<file path="src/rtl/jtag_cmd_pkg.sv">
// jtag_cmd_pkg: shared types and field positions for the JTAG command bridge.
// Optional feature macro used by the bridge: JTAG_CMD_TIMEOUT_EN.
package jtag_cmd_pkg;

   // command opcodes carried in word[31:28]
   typedef enum logic [3:0] {
      OP_NOP      = 4'h0,
      OP_SET_ADDR = 4'h1,
      OP_WRITE    = 4'h2,
      OP_READ     = 4'h3,
      OP_STATUS   = 4'h4
   } op_e;

   // bridge FSM: either idle or holding a bus request
   typedef enum logic {
      ST_IDLE = 1'b0,
      ST_REQ  = 1'b1
   } state_e;

   // command word fields
   localparam int OP_HI    = 31;
   localparam int OP_LO    = 28;
   localparam int PAY_HI   = 23;
   localparam int PAY_LO   = 0;
   localparam int PAY_W    = PAY_HI - PAY_LO + 1;
   localparam int AINC_BIT = 23;

   // response word bit positions
   localparam int RSP_BUSY = 31;
   localparam int RSP_ERR  = 30;
   localparam int RSP_OVR  = 29;
   localparam int RSP_TMO  = 28;

   // assemble a response word from status flags and zero-extended read data
   function automatic logic [31:0] build_rsp(input logic busy, input logic err,
                                             input logic ovr, input logic tmo,
                                             input logic [PAY_W-1:0] rd);
      logic [31:0] r;
      r           = '0;
      r[RSP_BUSY] = busy;
      r[RSP_ERR]  = err;
      r[RSP_OVR]  = ovr;
      r[RSP_TMO]  = tmo;
      r[PAY_W-1:0] = rd;
      return r;
   endfunction

endpackage

</file>
<file path="src/rtl/jtag_cmd_bridge_timer.sv">
// jtag_cmd_timer: bus-request watchdog for the JTAG command bridge.
// Instantiated by jtag_cmd_bridge only when JTAG_CMD_TIMEOUT_EN is defined.
// Loads TIMEOUT on start and counts down; expired is high during the cycle
// whose closing edge is the TIMEOUT-th edge after start.
module jtag_cmd_timer #(
   parameter int TIMEOUT = 255
) (
   input  logic tck,
   input  logic trst,
   input  logic start,
   input  logic clear,
   output logic expired
);

   logic [7:0] cnt;

   // down-counter: clear wins, start reloads, otherwise count toward zero
   always_ff @(posedge tck or negedge trst) begin
      if (!trst)
         cnt <= '0;
      else if (clear)
         cnt <= '0;
      else if (start)
         cnt <= 8'(TIMEOUT);
      else if (cnt != 8'd0)
         cnt <= cnt - 8'd1;
   end

   assign expired = (cnt == 8'd1);

endmodule

</file>
<file path="src/rtl/jtag_cmd_bridge.sv">
// jtag_cmd_bridge: decodes 32-bit TAP user-register commands into single
// req/ack bus transactions and returns a 32-bit status/read-data response.
// Optional feature macro: JTAG_CMD_TIMEOUT_EN (bus request watchdog).
module jtag_cmd_bridge
   import jtag_cmd_pkg::*;
#(
   parameter int          ADDR_W    = 12,
   parameter int          DATA_W    = 16,
   parameter int          TIMEOUT   = 255,
   parameter logic [31:0] IDLE_WORD = 32'hE671_2945
) (
   input  logic              tck,
   input  logic              trst,
   input  logic [31:0]       user_data_i,
   input  logic              user_valid_i,
   output logic [31:0]       user_data_o,
   output logic              bus_req_o,
   output logic              bus_we_o,
   output logic [ADDR_W-1:0] bus_addr_o,
   output logic [DATA_W-1:0] bus_wdata_o,
   input  logic              bus_ack_i,
   input  logic [DATA_W-1:0] bus_rdata_i
);

   state_e            state, state_nx;
   logic [ADDR_W-1:0] addr, addr_nx;
   logic              ainc, ainc_nx;
   logic              err, err_nx;
   logic              ovr, ovr_nx;
   logic              tmo, tmo_nx;
   logic [DATA_W-1:0] rdata, rdata_nx;
   logic [31:0]       rsp, rsp_nx;
   logic              rsp_load;
   logic              accept, done, abort, drop;
   logic              expired;
   logic [3:0]        cmd_op;
   logic [PAY_W-1:0]  payload;
   logic [PAY_W-1:0]  rd_ext;
   logic              bus_we;
   logic [ADDR_W-1:0] bus_addr;
   logic [DATA_W-1:0] bus_wdata;

   assign cmd_op  = user_data_i[OP_HI:OP_LO];
   assign payload = user_data_i[PAY_HI:PAY_LO];

`ifdef JTAG_CMD_TIMEOUT_EN
   logic unused_bits;
   assign unused_bits = ^user_data_i;

   jtag_cmd_timer #(
      .TIMEOUT(TIMEOUT)
   ) u_timer (
      .tck    (tck),
      .trst   (trst),
      .start  (accept),
      .clear  (done | abort),
      .expired(expired)
   );
`else
   // no watchdog: a request waits for its ack indefinitely
   logic unused_bits;
   assign unused_bits = ^{user_data_i, TIMEOUT[0]};
   assign expired     = 1'b0;
`endif

   // FSM state register
   always_ff @(posedge tck or negedge trst) begin
      if (!trst)
         state <= ST_IDLE;
      else
         state <= state_nx;
   end

   // FSM next state and transaction events
   always_comb begin
      state_nx = state;
      accept   = 1'b0;
      done     = 1'b0;
      abort    = 1'b0;
      drop     = 1'b0;
      case (state)
         ST_IDLE: begin
            if (user_valid_i && (cmd_op == OP_WRITE || cmd_op == OP_READ)) begin
               accept   = 1'b1;
               state_nx = ST_REQ;
            end
         end
         ST_REQ: begin
            // ack beats a same-cycle expiry
            if (bus_ack_i) begin
               done     = 1'b1;
               state_nx = ST_IDLE;
            end else if (expired) begin
               abort    = 1'b1;
               state_nx = ST_IDLE;
            end
            // any command arriving while busy is lost
            drop = user_valid_i;
         end
         default: state_nx = ST_IDLE;
      endcase
   end

   // command decode, flag updates and response assembly
   always_comb begin
      addr_nx  = addr;
      ainc_nx  = ainc;
      err_nx   = err;
      ovr_nx   = ovr;
      tmo_nx   = tmo;
      rdata_nx = rdata;
      rsp_load = 1'b0;
      rd_ext   = '0;
      rsp_nx   = rsp;

      if (state == ST_IDLE && user_valid_i) begin
         case (cmd_op)
            OP_NOP, OP_WRITE, OP_READ, OP_STATUS: ;
            OP_SET_ADDR: begin
               addr_nx = payload[ADDR_W-1:0];
               ainc_nx = payload[AINC_BIT];
            end
            default: err_nx = 1'b1;
         endcase
      end

      if (done) begin
         if (!bus_we)
            rdata_nx = bus_rdata_i;
         if (ainc)
            addr_nx = addr + ADDR_W'(1);
      end
      if (abort) begin
         err_nx = 1'b1;
         tmo_nx = 1'b1;
      end
      if (drop)
         ovr_nx = 1'b1;

      rd_ext[DATA_W-1:0] = rdata_nx;
      rsp_nx   = build_rsp(state_nx == ST_REQ, err_nx, ovr_nx, tmo_nx, rd_ext);
      rsp_load = user_valid_i | done | abort;

      // STATUS reports the flags as they were, then clears them
      if (state == ST_IDLE && user_valid_i && cmd_op == OP_STATUS) begin
         err_nx = 1'b0;
         ovr_nx = 1'b0;
      end
   end

   // datapath registers: address, flags, read data, response, bus command
   always_ff @(posedge tck or negedge trst) begin
      if (!trst) begin
         addr      <= '0;
         ainc      <= 1'b0;
         err       <= 1'b0;
         ovr       <= 1'b0;
         tmo       <= 1'b0;
         rdata     <= '0;
         rsp       <= IDLE_WORD;
         bus_we    <= 1'b0;
         bus_addr  <= '0;
         bus_wdata <= '0;
      end else begin
         addr  <= addr_nx;
         ainc  <= ainc_nx;
         err   <= err_nx;
         ovr   <= ovr_nx;
         tmo   <= tmo_nx;
         rdata <= rdata_nx;
         if (rsp_load)
            rsp <= rsp_nx;
         if (accept) begin
            bus_we    <= (cmd_op == OP_WRITE);
            bus_addr  <= addr;
            bus_wdata <= payload[DATA_W-1:0];
         end
      end
   end

   // request follows the FSM state so reset removes it without a clock
   assign bus_req_o   = (state == ST_REQ);
   assign bus_we_o    = bus_we;
   assign bus_addr_o  = bus_addr;
   assign bus_wdata_o = bus_wdata;
   assign user_data_o = rsp;

endmodule

</file>
<file path="config.mk">
export PLATFORM = ihp-sg13g2
export DESIGN_NAME = jtag_cmd_bridge
export DESIGN_NICKNAME = d
export VERILOG_FILES = /design/src/rtl/jtag_cmd_pkg.sv /design/src/rtl/jtag_cmd_bridge_timer.sv /design/src/rtl/jtag_cmd_bridge.sv
export SDC_FILE = /design/constraint.sdc
export NUM_CORES = 1
export LEC_CHECK = 0
export BUFFER_PORTS_ARGS = -buffer_cell sg13g2_buf_2
export CORE_ASPECT_RATIO = 1.1
export CORE_MARGIN = 25
export CORE_UTILIZATION = 47
export DETAILED_ROUTE_END_ITERATION = 7
export GPL_ROUTABILITY_DRIVEN = 0
export GPL_TIMING_DRIVEN = 0
export HOLD_SLACK_MARGIN = 0.1
export PLACE_DENSITY = 0.88
export SYNTH_ARGS = -nofsm -noshare
export SYNTH_HDL_FRONTEND = slang
export SYNTH_SLANG_ARGS = --single-unit
</file>
<file path="constraint.sdc">
create_clock -name tck -period 1.1 [get_ports tck]
set_input_delay 0.11 -clock tck [delete_from_list [all_inputs] [get_ports tck]]
set_output_delay 0.11 -clock tck [all_outputs]
set_load 0.01 [all_outputs]
</file>
==> results of run 1 <==
-- layer usage --
metal	vias up	track usage
Metal3	50	0.109
Metal4	0	0
Metal2	1371	0.198
Metal5	-	0
Metal1	1481	-
-- state kept, by name, summed over array words and instances, names as in the netlist --
register	cells
addr	12
ainc	1
bus_addr_o	12
bus_req_o	1
bus_wdata_o	16
bus_we_o	1
err	1
ovr	1
rdata	16
user_data_o	20
-- how the worst min path moves through the flow --
stage / from / to / cells after the start
3_5_place_dp: bus_wdata_o[8] / bus_wdata_o[8] / 2
3_3_place_gp: user_data_o[2] / user_data_o[2] / 2
6_report: user_data_i[29] / bus_req_o / 4
2_1_floorplan: user_valid_i / user_data_o[29] / 1
4_1_cts: user_data_i[29] / bus_req_o / 4
5_1_grt: user_data_i[29] / addr[11] / 4
-- power by group through the flow --
stage          clock [mW]  sequential (mW)  combinational (mW)
2_1_floorplan           0             5.53               0.653
3_3_place_gp            0             5.50                1.38
3_5_place_dp            0             5.53                1.44
4_1_cts              1.99             5.49                1.57
5_1_grt              2.10             5.59                1.74
6_report             1.95             5.51                1.58
-- repair_timing --
item | in CTS | in global routing
gates resized for setup | 13 | 17
hold buffers | 42 | 0
hold endpoints to repair | 67 | 0
setup buffers | 6 | 5
pin swaps | 4 | 8
setup endpoints to repair | 59 | 37
cloned | 0 | 0
-- cell usage in the layout, fill, tap and decap left out, drive strengths merged, types with 5 or more instances in the layout --
cell         instances
buf                173
dfrbpq              81
mux2                45
dlygate4sd3         42
inv                 39
o21ai               31
nand2               23
nor2                12
a21oi                8
nand3                7
a221oi               7
tielo                7
nor3                 7
nor2b                5
-- cells by family after synthesis --
group | count (synthesis) | share of synthesized area
flops | 81 | 0.631
compound gates | 50 | 0.0796
buf+inv | 50 | 0.0582
simple gates | 70 | 0.100
other cells | 1 | 0.00115
mux | 45 | 0.130
-- worst register-to-register path: stages, from the launching register on --
cell and delay (ps):
dfrbpq_2 230, nand3_1 100, buf_4 110, buf_16 80, nor4_2 200, a221oi_1 140, a221oi_1 130
-- cell type report --
class,count,area [sq um]
fill,581,4060
sequential,81,3970
multi-input combinational,165,1970
buffer,26,249
timing repair buffer,172,1910
inverter,24,131
tie,7,50.8
clock buffer,17,392
clock inverter,15,81.6
-- through the flow --
step           setup WS [ps]  cell area, sq um  utilization
2_1_floorplan           34.1              6340            -
3_3_place_gp            -225              7200        0.561
3_5_place_dp            -366              7370        0.575
4_1_cts                 7.49              8620        0.672
5_1_grt                 -133              8760        0.683
6_report               -52.9              8760        0.683
==> results.toml, run 1 <==
[worst_setup_path]
crit_slowest_cell = "dlygate4sd3_1"
reg2reg_depth = 6
rr_startpoint = "bus_req_o"
path_max_fanout = 5
cp_slowest_stage_delay_ps = 350
critPathCapture = "addr[9]"
worstPathRequired_ps = 1280
crit_family = "buffers and inverters"
worstPathArrival_ps = 1340
rrSetupSlack_ps = -30
cpMostUsedCell = "a221oi_1"
worstSetupStartpointType = "primary input"
critical_path_buf_inv_count = 4
path_cells = "dlygate4sd3_1, buf_2, nand3_1, buf_4, buf_16, nor4_2, a221oi_1, a221oi_1"
endpoint_kind = "flop"
crit_start = "bus_ack_i"
crit_cells = 8
criticalPathCategory = "in -> reg"
r2r_end = "addr[9]"

[floorplan]
die_h_microns = 171
core_region_area_sq_um = 12800
nWellTaps = 0
pin_count = 114
row_count = 31
die_area_sq_um = 27500
initial_core_util = 0.491
die_x_microns = 160

[sta]
skew_ps = 5.08
final-setup-viol-count = 2
fmaxAchievable_mhz = 867
grt_setup_unrepaired = "yes"
fin_crit_sh = 1.05
hold_violations = 0
final.setup.tns_ps = -60.3
holdWs_ps = 131
slew_viol_final = 0
drv_fanout = 1
tightest_slew_ps = 241
final.setup.worst_slack_ps = -52.9
min_period_ps = 1150
slew_headroom = 0.904

[yosys]
netlist_area_sq_um = 6290
postSynthCellCount = 297
ys_seq_area_frac = 0.631
synth_commonest_cells = "dfrbpq_1, mux2_1, o21ai_1"
synth.top_cell.area_share = 0.631
synth_area_leaders = "dfrbpq_1, mux2_1, o21ai_1"
yosysMostFrequentCell = "dfrbpq_1"
yosysWarnings = 1
synth.avg_cell_area_sq_um = 21.2
yosysTopAreaCell = "dfrbpq_1"
yosysUniqueCellTypes = 29
synth_seq_cells = 81
synth_top_flop_cell = "dfrbpq_1"

[drt]
highest_layer = "Metal4"
metal2Wirelength_microns = 8550
dr.pass1.iters = 4
wl_per_cell_microns = 29.8
wl_metal4_microns = 299
via_per_inst = 5.72
ant_nets = 0
totalWireLength_microns = 15100
drc = 0
wl_metal3_microns = 6290
drtIter0Drc = 158
num_vias = 2902

[cts]
cts_tree = "built"
path_clk_slew_ps = 30
cts_root_buf = "buf_4"
clockBufferDepth = 2
cts.sinks = 81
htree_levels = 4
numCtsBuffers = 17
clk_latency_ps = 340

[pwr]
total_power_mw = 9.04
sw_frac_of_total = 0.208
internal-power_mw = 7.16
combPwrFrac = 0.175
pwr_density_cell_nw_per_um2 = 1030
vdd_drop_max_uv = 8540
power_leakage_nw = 331
p_switching_mw = 1.88
p_seq_frac = 0.610
p_clk_frac = 0.215

[finish]
finish.net_count = 546
fin_cells = 507
areaGrowthSynthToFinish_pct = 39.2
layout-drive-gt1-share = 0.288
diodes = 0

[outcome]
violations = "fanout limit, setup timing"
outcome = "finished with violations"

[placement]
dp_hpwl_microns = 10800
portBuffers = 95
dp_cells = 422

[hold_path]
hold_class = "in -> reg"

[global_route]
first_global_vias = 3017
grt_max_degree = 17
grt_first_pass_wirelength_microns = 22200
grt.total_usage = 0.0739
grt_overflow_total = 0
antenna_found_initial = 0

[flow_run]
drv_cap = 0
Note: power is estimated with default switching activity, not from simulation.
==> run 2: changes to the inputs <==
RECOVER_POWER = 50   (was unset)
==> run 2 against run 1 <==
The run still ends with fanout limit, setup timing unresolved. Hold slack improved by 1.8 ps. Die area unchanged. Largest power group unchanged. Critical path depth is the same. Fmax about the same. Global-route usage did not move. First-iteration DRC count rose by 0.63%. Worst setup slack hardly changed. Non-clock buffer count unchanged. Sequential share of layout area increased by 0.23 points. Core utilization shrank 0.34 points. Sequential power is essentially flat.
==> results.toml, run 2 (same netlist as run 1, synthesis figures left out) <==
[outcome]
outcome = "finished with violations"
violations = "fanout limit, setup timing"

[pwr]
total_power_mw = 8.99
pwr_density_cell_nw_per_um2 = 1030
vdd_drop_max_uv = 9000
power_leakage_nw = 331

[drt]
dr.pass1.iters = 4
ant_nets = 0
drc = 0
totalWireLength_microns = 15100
wl_per_cell_microns = 29.9
via_per_inst = 5.74
num_vias = 2909
drtIter0Drc = 159

[cts]
path_clk_slew_ps = 30
clockBufferDepth = 2
cts_root_buf = "buf_4"
clk_latency_ps = 330
cts_tree = "built"
cts.sinks = 81
numCtsBuffers = 17
htree_levels = 4

[worst_setup_path]
crit_family = "buffers and inverters"
worstSetupStartpointType = "primary input"
cpMostUsedCell = "a221oi_1"
crit_slowest_cell = "dlygate4sd3_1"
criticalPathCategory = "in -> reg"
path_cells = "dlygate4sd3_1, buf_2, nand3_1, buf_4, buf_16, nor4_2, a221oi_1, a221oi_1"
path_max_fanout = 5
cp_slowest_stage_delay_ps = 350
worstPathRequired_ps = 1280
endpoint_kind = "flop"
critical_path_buf_inv_count = 4
worstPathArrival_ps = 1330

[floorplan]
row_count = 31
nWellTaps = 0
initial_core_util = 0.491
die_h_microns = 171
die_x_microns = 160
pin_count = 114
die_area_sq_um = 27500
core_region_area_sq_um = 12800

[flow_run]
drv_cap = 0

[sta]
grt_setup_unrepaired = "yes"
slew_headroom = 0.905
holdWs_ps = 133
fmaxAchievable_mhz = 868
min_period_ps = 1150
final.setup.tns_ps = -62.7
final-setup-viol-count = 2
hold_violations = 0
tightest_slew_ps = 238
fin_crit_sh = 1.05
final.setup.worst_slack_ps = -52.6
slew_viol_final = 0
skew_ps = 3.50
drv_fanout = 1

[global_route]
grt_max_degree = 17
first_global_vias = 3017
grt.total_usage = 0.0739
grt_overflow_total = 0
antenna_found_initial = 0
grt_first_pass_wirelength_microns = 22200

[finish]
design_area_sq_um = 8720
layout-drive-gt1-share = 0.241
utilization = 0.680
largest_reg_flops = 20
final_common_cell = "buf_2"
areaGrowthSynthToFinish_pct = 38.5
finish.net_count = 546
diodes = 0
final_cell_mix = "buf_2, dfrbpq_1, buf_1, mux2_1, dlygate4sd3_1"

[placement]
portBuffers = 95
dpl_cell_area_sq_um = 7370
dp_hpwl_microns = 10800

[hold_path]
hold_class = "in -> reg"
run 2: changes by cell type in the layout (fill, tap and decap cells not counted):
cell / delta
buf_1: +24
buf_2: -24
run 2: tightest hold or removal path, delay by kind of cell:
| family | cells | cell delay (ps) |
|---|---|---|
| simple gates | 1 | 40 |
| buf+inv | 2 | 180 |
| compound gates | 1 | 90 |
run 2: cell type report:
class                           count  area [sq um]
Sequential cell                    81          3970
Clock inverter                     15          81.6
Inverter                           24           131
Buffer                             26           249
Fill cell                         591          4110
Tie cell                            7          50.8
Multi-Input combinational cell    165          1970
Timing Repair Buffer              172          1870
Clock buffer                       17           392
run 2: worst paths after layout:
check                           slack (ps)             from         endpoint  cells after the start
worst max-delay path                   -50        bus_ack_i          addr[9]                      8
worst min-delay path                   130  user_data_i[29]        bus_req_o                      4
worst max register to register         -30        bus_req_o          addr[9]                      6
worst min register to register         280   bus_wdata_o[8]   bus_wdata_o[8]                      2
max in group asynchronous              460             trst        rdata[15]                      4
min in group asynchronous              200             trst  user_data_o[26]                      2
run 2: report_power, final:
group | switching (mW) | internal, mW
logic | 0.729 | 0.801
clock network | 0.807 | 1.14
registers | 0.341 | 5.17
run 2: what timing repair did:
item	4_1_cts	5_1_grt
pin swaps	4	8
setup buffers	6	5
endpoints found under the setup margin	59	37
hold buffers	42	0
hold endpoints to repair	67	0
gates resized for setup	13	17
run 2: stage by stage:
step	setup WS [ps]	std cells
2_1_floorplan	34.1	303
3_3_place_gp	-225	398
3_5_place_dp	-366	422
4_1_cts	7.49	502
5_1_grt	-133	507
6_report	-52.6	507
run 2: per-layer routing:
metal	routed length [microns]	GRT usage
Metal5	20	0
Metal2	8530	0.198
Metal3	6290	0.109
Metal4	298	0
==> run 3: changes to the inputs <==
CELL_PAD_IN_SITES_DETAIL_PLACEMENT = 1   (was unset)
CELL_PAD_IN_SITES_GLOBAL_PLACEMENT = 1   (was unset)
CORE_UTILIZATION = 38   (was 47)
==> run 3 against run 2 <==
The run ends with fanout limit unresolved. Via count is 1.8% lower. Register-to-register slack better by 80 ps. First-iteration DRC count is 13% lower. Core utilization is 14 points lower. Worst setup slack better by 92 ps. Final cell count is 0.20% higher. Design area is 0.25% lower. Highest routed layer is now Metal4. Sequential share of layout area is 0.11 points higher. Die area is 16% higher.
==> results.toml, run 3 (same netlist as run 1, synthesis figures left out) <==
[global_route]
antenna_found_initial = 0
grt.total_usage = 0.0695
grt_max_degree = 17
first_global_vias = 3186
grt_first_pass_wirelength_microns = 24100
grt_overflow_total = 0

[drt]
highest_layer = "Metal4"
totalWireLength_microns = 16300
wl_per_cell_microns = 32.1
dr.pass1.iters = 4
via_per_inst = 5.63
drtIter0Drc = 138
wl_metal3_microns = 7060
wl_metal4_microns = 118
metal2Wirelength_microns = 9140
drc = 0
ant_nets = 0
num_vias = 2858

[sta]
tightest_slew_ps = 281
final.setup.tns_ps = 0
hold_violations = 0
slew_headroom = 0.888
fmaxAchievable_mhz = 943
min_period_ps = 1060
skew_ps = 4.20
final-setup-viol-count = 0
final.setup.worst_slack_ps = 39.4
slew_viol_final = 0
drv_fanout = 1
holdWs_ps = 115
fin_crit_sh = 0.964

[pwr]
p_seq_frac = 0.612
sw_frac_of_total = 0.212
internal-power_mw = 7.09
pwr_density_cell_nw_per_um2 = 1040
vdd_drop_max_uv = 22000
p_switching_mw = 1.91
power_leakage_nw = 486
p_clk_frac = 0.218
combPwrFrac = 0.170

[cts]
cts.sinks = 81
htree_levels = 4
path_clk_slew_ps = 40
clk_latency_ps = 330
numCtsBuffers = 17
cts_root_buf = "buf_4"
cts_tree = "built"
clockBufferDepth = 2

[floorplan]
nWellTaps = 0
initial_core_util = 0.390
pin_count = 114
die_x_microns = 173
core_region_area_sq_um = 16100
row_count = 35
die_h_microns = 185
die_area_sq_um = 31900

[worst_setup_path]
criticalPathCategory = "in -> reg"
worstSetupStartpointType = "primary input"
worstPathArrival_ps = 1270
path_max_fanout = 8
worstPathRequired_ps = 1310
endpoint_kind = "flop"

[placement]
dp_cells = 422
dp_hpwl_microns = 11600
portBuffers = 95
dp_slack_ps = -357

[finish]
largest_reg_flops = 20
fill_cells = 1016
layout-drive-gt1-share = 0.222
fin_cells = 508
areaGrowthSynthToFinish_pct = 38.2
final_cell_mix = "dfrbpq_1, buf_2, buf_1, mux2_1, dlygate4sd3_1"
diodes = 0
utilization = 0.539
final_common_cell = "dfrbpq_1"
finish.net_count = 547

[flow_run]
drv_cap = 0

[hold_path]
hold_class = "in -> reg"

[outcome]
outcome = "finished with violations"
violations = "fanout limit"
-- run 3: changes by cell type in the layout (fill, tap and decap cells not counted), sizes merged --
cell and delta:
buf +1, dlygate4sd3 -1, dlygate4sd2 +1
-- run 3: metrics by stage --
step           total power [mW]  instance area [sq um]
3_3_place_gp               6.90                   7200
2_1_floorplan              6.19                   6340
6_report                   9.00                   8690
3_5_place_dp               7.00                   7370
4_1_cts                    9.11                   8610
5_1_grt                    9.42                   8690
-- run 3: path summary, 6_finish.rpt --
| path | start | endpoint | slack, ps | cells past startpoint |
|---|---|---|---|---|
| max reg2reg | addr[2] | addr[7] | 50 | 5 |
| max in group asynchronous | trst | user_data_o[7] | 270 | 5 |
| min reg2reg | bus_wdata_o[5] | bus_wdata_o[5] | 290 | 2 |
| min | user_data_i[29] | addr[9] | 110 | 4 |
| max | bus_ack_i | user_data_o[11] | 40 | 8 |
| min in group asynchronous | trst | addr[2] | 240 | 3 |
-- run 3: what timing repair did --
action,CTS,global route
resized for setup,14,17
gates cloned,0,0
setup buffers,7,5
endpoints found under the setup margin,61,53
pin swaps,3,8
hold buffers,40,2
endpoints found under the hold margin,67,2
-- run 3: routing by layer --
layer   track usage  vias to the layer above
Metal5            0                        -
Metal4            0                        0
Metal3        0.105                       19
Metal2        0.181                     1351
Metal1            -                     1488
-- run 3: layout make-up --
type / count / area [sq um] / area share
Sequential cell: 81 / 3970 / 0.457
Multi-Input combinational cell: 165 / 1960 / 0.226
Timing Repair Buffer: 173 / 1850 / 0.213
Clock buffer: 17 / 392 / 0.0451
Buffer: 26 / 249 / 0.0286
Inverter: 24 / 131 / 0.0150
Clock inverter: 15 / 81.6 / 0.00939
Tie cell: 7 / 50.8 / 0.00584
-- run 3: critical path, cell delays in order --
cell and delay [ps]:
dlygate4sd3_1 360, buf_2 110, a21oi_1 90, buf_2 150, buf_1 160, buf_2 170, nand2_1 80, o21ai_1 40
-- run 3: power by group through the flow --
stage	clock network, mW	logic, mW	registers (mW)
finish	1.97	1.53	5.51
global route	2.13	1.70	5.59
CTS	2.00	1.60	5.51
detailed placement	0	1.47	5.53
global placement	0	1.39	5.50
floorplan	0	0.653	5.53
